$ cat src/rtl/carry_skip_adder.sv
// rtl/carry_skip_adder.sv - registered carry-skip adder, {cout,sum} = a + b + cin
// Optional signed-overflow output ovf enabled by defining CARRY_SKIP_OVF_EN.

module carry_skip_adder #(
  parameter int WIDTH = 4,
  parameter int BLOCK = 4
) (
  input  logic             clk,
  input  logic             rst_n,
  input  logic             in_valid,
  input  logic [WIDTH-1:0] a,
  input  logic [WIDTH-1:0] b,
  input  logic             cin,
  output logic [WIDTH-1:0] sum,
  output logic             cout,
  output logic             out_valid
`ifdef CARRY_SKIP_OVF_EN
  ,
  output logic             ovf
`endif
);

  logic [WIDTH-1:0] p;
  logic [WIDTH-1:0] g;
  logic [WIDTH-1:0] res_sum;
  logic             res_cout;
  logic             carry;
  logic             blk_cin;
  logic             blk_p;
  logic             rc;

  logic [WIDTH-1:0] sum_d, sum_q;
  logic             cout_d, cout_q;
  logic             out_valid_d, out_valid_q;

`ifdef CARRY_SKIP_OVF_EN
  logic             c_msb;
  logic             ovf_d, ovf_q;
`endif

  // Bits ripple inside a block; the block carry-out takes the bypass when every bit propagates.
  always_comb begin
    p        = a ^ b;
    g        = a & b;
    res_sum  = '0;
    carry    = cin;
    blk_cin  = cin;
    blk_p    = 1'b1;
    rc       = cin;
`ifdef CARRY_SKIP_OVF_EN
    c_msb    = 1'b0;
`endif
    for (int i = 0; i < WIDTH; i++) begin
      if (i % BLOCK == 0) begin
        blk_cin = carry;
        rc      = carry;
        blk_p   = 1'b1;
      end
      res_sum[i] = p[i] ^ rc;
`ifdef CARRY_SKIP_OVF_EN
      if (i == WIDTH - 1) c_msb = rc;
`endif
      rc    = g[i] | (p[i] & rc);
      blk_p = blk_p & p[i];
      // The last block may be short when WIDTH is not a multiple of BLOCK.
      if ((i % BLOCK == BLOCK - 1) || (i == WIDTH - 1)) begin
        carry = blk_p ? blk_cin : rc;
      end
    end
    res_cout = carry;
  end

  always_comb begin
    sum_d       = sum_q;
    cout_d      = cout_q;
    out_valid_d = in_valid;
`ifdef CARRY_SKIP_OVF_EN
    ovf_d       = ovf_q;
`endif
    if (in_valid) begin
      sum_d  = res_sum;
      cout_d = res_cout;
`ifdef CARRY_SKIP_OVF_EN
      ovf_d  = c_msb ^ res_cout;
`endif
    end
  end

  always_ff @(posedge clk) begin
    if (!rst_n) begin
      sum_q       <= '0;
      cout_q      <= 1'b0;
      out_valid_q <= 1'b0;
`ifdef CARRY_SKIP_OVF_EN
      ovf_q       <= 1'b0;
`endif
    end else begin
      sum_q       <= sum_d;
      cout_q      <= cout_d;
      out_valid_q <= out_valid_d;
`ifdef CARRY_SKIP_OVF_EN
      ovf_q       <= ovf_d;
`endif
    end
  end

  assign sum       = sum_q;
  assign cout      = cout_q;
  assign out_valid = out_valid_q;
`ifdef CARRY_SKIP_OVF_EN
  assign ovf       = ovf_q;
`endif

endmodule

$ cat config.mk
export PLATFORM = ihp-sg13g2
export DESIGN_NAME = carry_skip_adder
export DESIGN_NICKNAME = d
export VERILOG_FILES = /design/src/rtl/carry_skip_adder.sv
export SDC_FILE = /design/constraint.sdc
export NUM_CORES = 1
export LEC_CHECK = 0
export ABC_AREA = 1
export BUFFER_PORTS_ARGS = -buffer_cell sg13g2_buf_2
export CAP_MARGIN = 30
export CORE_AREA = 20 20 83 86
export DETAILED_ROUTE_END_ITERATION = 6
export DIE_AREA = 0 0 103 106
export GPL_ROUTABILITY_DRIVEN = 0
export PLACE_DENSITY_LB_ADDON = 0.05
export SYNTH_ARGS = -nofsm -noshare
export SYNTH_HDL_FRONTEND = slang
export SYNTH_SLANG_ARGS = --single-unit
$ cat constraint.sdc
create_clock -name clk -period 0.8 [get_ports clk]
set_input_delay 0.04 -clock clk [delete_from_list [all_inputs] [get_ports clk]]
set_output_delay 0.04 -clock clk [all_outputs]
set_load 0.01 [all_outputs]
==> impl_metrics.env <==
export IMPL_status="complete, no violations"
export IMPL_cts_resized_gates=0
export IMPL_finalHoldViolations=0
export IMPL_max_freq_mhz=1750
export IMPL_die_area_sq_mm=0.0109
export IMPL_dpl_hpwl_mm=1.15
export IMPL_insertion_delay_ns=0.15
export IMPL_critical_path_class="in2reg"
export IMPL_setup_viol=0
export IMPL_cts_sinks=6
export IMPL_relSlewSlack=0.947
export IMPL_synth_top_area_frac=0.451
export IMPL_worst_setup_path_start_kind="input port"
export IMPL_netlist_top_cells_count="dfrbpq_1 (6), o21ai_1 (6), a21oi_1 (5), nand2_1 (5), nand2_2 (5)"
export IMPL_p_sw_frac=0.204
export IMPL_htreeDepth=1
export IMPL_synth_seq_cells=6
export IMPL_nWellTaps=0
export IMPL_ir_worst_vdd_mv=2.42
export IMPL_finalSetupTns_ns=0
export IMPL_finalPower_uw=711
export IMPL_drt_pass1_iterations=2
export IMPL_path_clk_slew_ns=0.04
export IMPL_synth_area_sq_um=651
export IMPL_drv_fanout=0
export IMPL_skew_ns=0
export IMPL_cts_buffers=3
export IMPL_regArea_sq_um=294
export IMPL_yosys_top_cells_area="dfrbpq_1 (45%), nand2_2 (8.4%), o21ai_1 (8.4%)"
export IMPL_post_route_period_util=0.716
export IMPL_tightest_slew_ns=0.133
export IMPL_fp_row_count=16
export IMPL_grt_use_total=0.0198
export IMPL_ios=18
export IMPL_drt_iter0_markers=26
export IMPL_power_frac_seq=0.618
export IMPL_rsz0062_at_grt="no"
export IMPL_layout_nets=83
export IMPL_vias=314
export IMPL_worstPathCellList="buf_2 > nor2_2 > o21ai_1 > nand2_1 > nand2_2 > nand2_2 > nand2_2 > nand2_2 > nand2_2 > a21oi_2"
export IMPL_period_needed_ns=0.573
export IMPL_antenna_found_initial=0
export IMPL_via_per_inst=4.55
export IMPL_postCtsHoldBufs=0
export IMPL_ys_warn_count=1
export IMPL_crit_path_start="a[0]"
export IMPL_placed_cell_area_sq_um=851
export IMPL_p_leak_nw=181
export IMPL_fill_cells=283
export IMPL_cp_end_kind="flop"
export IMPL_die_w_um=103
export IMPL_hp_class="in2reg"
export IMPL_maxSlewViolCount=0
export IMPL_drv_cap=0
export IMPL_drive_gt1_frac=0.406
export IMPL_die_h_um=106
export IMPL_ant_nets=0
export IMPL_cts_tree="built"
export IMPL_cpMostUsedCell="nand2_2"
export IMPL_multiInputGateArea_sq_um=321
export IMPL_grt_overflow=0
export IMPL_synthCells=43
export IMPL_worst_ep_arrival_time_ns=0.61
export IMPL_p_clk_frac=0.207
export IMPL_wl_metal3_um=695
export IMPL_route_metal4_wl_um=3
export IMPL_pwr_share_comb=0.175
export IMPL_power_switching_uw=145
export IMPL_worstHoldStart="in_valid"
export IMPL_cts_max_path_buffers=2
export IMPL_post_cts_setup_buffers=0
export IMPL_grt_max_degree=9
export IMPL_n_antenna_cell=0
export IMPL_r2r_start="sum[3]$_SDFFE_PN0P_"
export IMPL_syn_area_per_cell_sq_um=15.1
export IMPL_stdcell_area_sq_um=878
export IMPL_crit_required_ns=0.83
export IMPL_start_util=0.173
export IMPL_grt_pass1_vias=353
export IMPL_path_max_fanout=2
export IMPL_routed_wl_mm=1.34
export IMPL_synth_top_area_cell="dfrbpq_1"
export IMPL_seq_area_frac_synth=0.451
export IMPL_cts_root_buf="buf_2"
export IMPL_synthFlopType="dfrbpq_1"
export IMPL_area_delta_synth_final_pct=34.8
export IMPL_power_per_cell_area_mw_per_mm2=810
export IMPL_wirelength_metal2_um=645
export IMPL_wl_per_cell_um=19.5
export IMPL_crit_path_max_incr_delay_ns=0.11
export IMPL_coreArea_sq_mm=0.00377
export IMPL_drc=0
export IMPL_grt_pass1_wl_mm=2.17
export IMPL_p_int_uw=565
export IMPL_cpMaxStageDelayCell="o21ai_1"
export IMPL_io_buffers=17
export IMPL_ys_types=14
==> per-stage QoR <==
step / util / hold slack, ns / worst slack (ns) / instances
final: 0.233 / 0.0546 / 0.227 / 69
after global routing: 0.233 / 0.0471 / 0.177 / 69
after CTS: 0.233 / 0.0537 / 0.220 / 69
after detailed placement: 0.225 / 0.214 / 0.0589 / 66
after global placement: 0.225 / 0.215 / 0.0522 / 66
after floorplan: - / 0.123 / 0.162 / 48
==> final timing paths <==
check	to	slack (ns)	cells after the start
hold / removal	sum[3]$_SDFFE_PN0P_	0.05	2
setup reg to reg	sum[3]$_SDFFE_PN0P_	0.35	2
hold reg to reg	sum[2]$_SDFFE_PN0P_	0.33	2
setup / recovery	sum[3]$_SDFFE_PN0P_	0.23	10
==> power by group through the flow <==
| stage | Sequential (mW) | Combinational, mW | Clock, mW |
|---|---|---|---|
| CTS | 0.439 | 0.128 | 0.155 |
| floorplan | 0.448 | 0.0663 | 0 |
| finish | 0.439 | 0.124 | 0.147 |
| detailed placement | 0.444 | 0.128 | 0 |
| global route | 0.440 | 0.142 | 0.172 |
| global placement | 0.445 | 0.128 | 0 |
==> cells by family (layout without fill, tap and decap cells) <==
family,count (synthesis),in the layout,synth area share
other,1,6,0.0111
AOI/OAI and AO/OA,12,12,0.175
DFF,6,6,0.451
xor gates and xnor gates,6,6,0.134
and+or+nand+nor,13,13,0.184
buffers and inverters,5,26,0.0446
==> flip-flops by register name, indices dropped and copies added (netlist names) <==
| name | cells |
|---|---|
| sum | 4 |
| out_valid | 1 |
| cout | 1 |
==> final cells by class <==
type | instances | share of cell area
Inverter | 4 | 0.0248
Clock buffer | 3 | 0.0310
Tie cell | 6 | 0.0496
Timing Repair Buffer | 19 | 0.194
Multi-Input combinational cell | 31 | 0.366
Sequential cell | 6 | 0.335
==> routing by layer <==
layer,share of wire,vias up,GRT usage
Metal1,-,190,-
Metal5,0,-,0
Metal4,0.0022,0,0
Metal3,0.52,2,0.0355
Metal2,0.48,122,0.0451
==> cells in the final DEF, fill, tap and decap left out <==
cell type	n
inv_1	4
nand2_2	5
o21ai_1	6
a21oi_2	1
nand3_1	1
buf_2	21
buf_1	1
xor2_1	3
dfrbpq_1	6
xnor2_1	3
nor2b_1	1
tiehi	6
nor2_2	1
nand2_1	5
a21oi_1	5
==> critical path, delay by kind of cell <==
family | cells | cell delay [ns]
AND/OR/NAND/NOR | 7 | 0.35
AO/OA/AOI/OAI | 2 | 0.16
buffers and inverters | 1 | 0.06
Power figures use the tool's default switching activity.
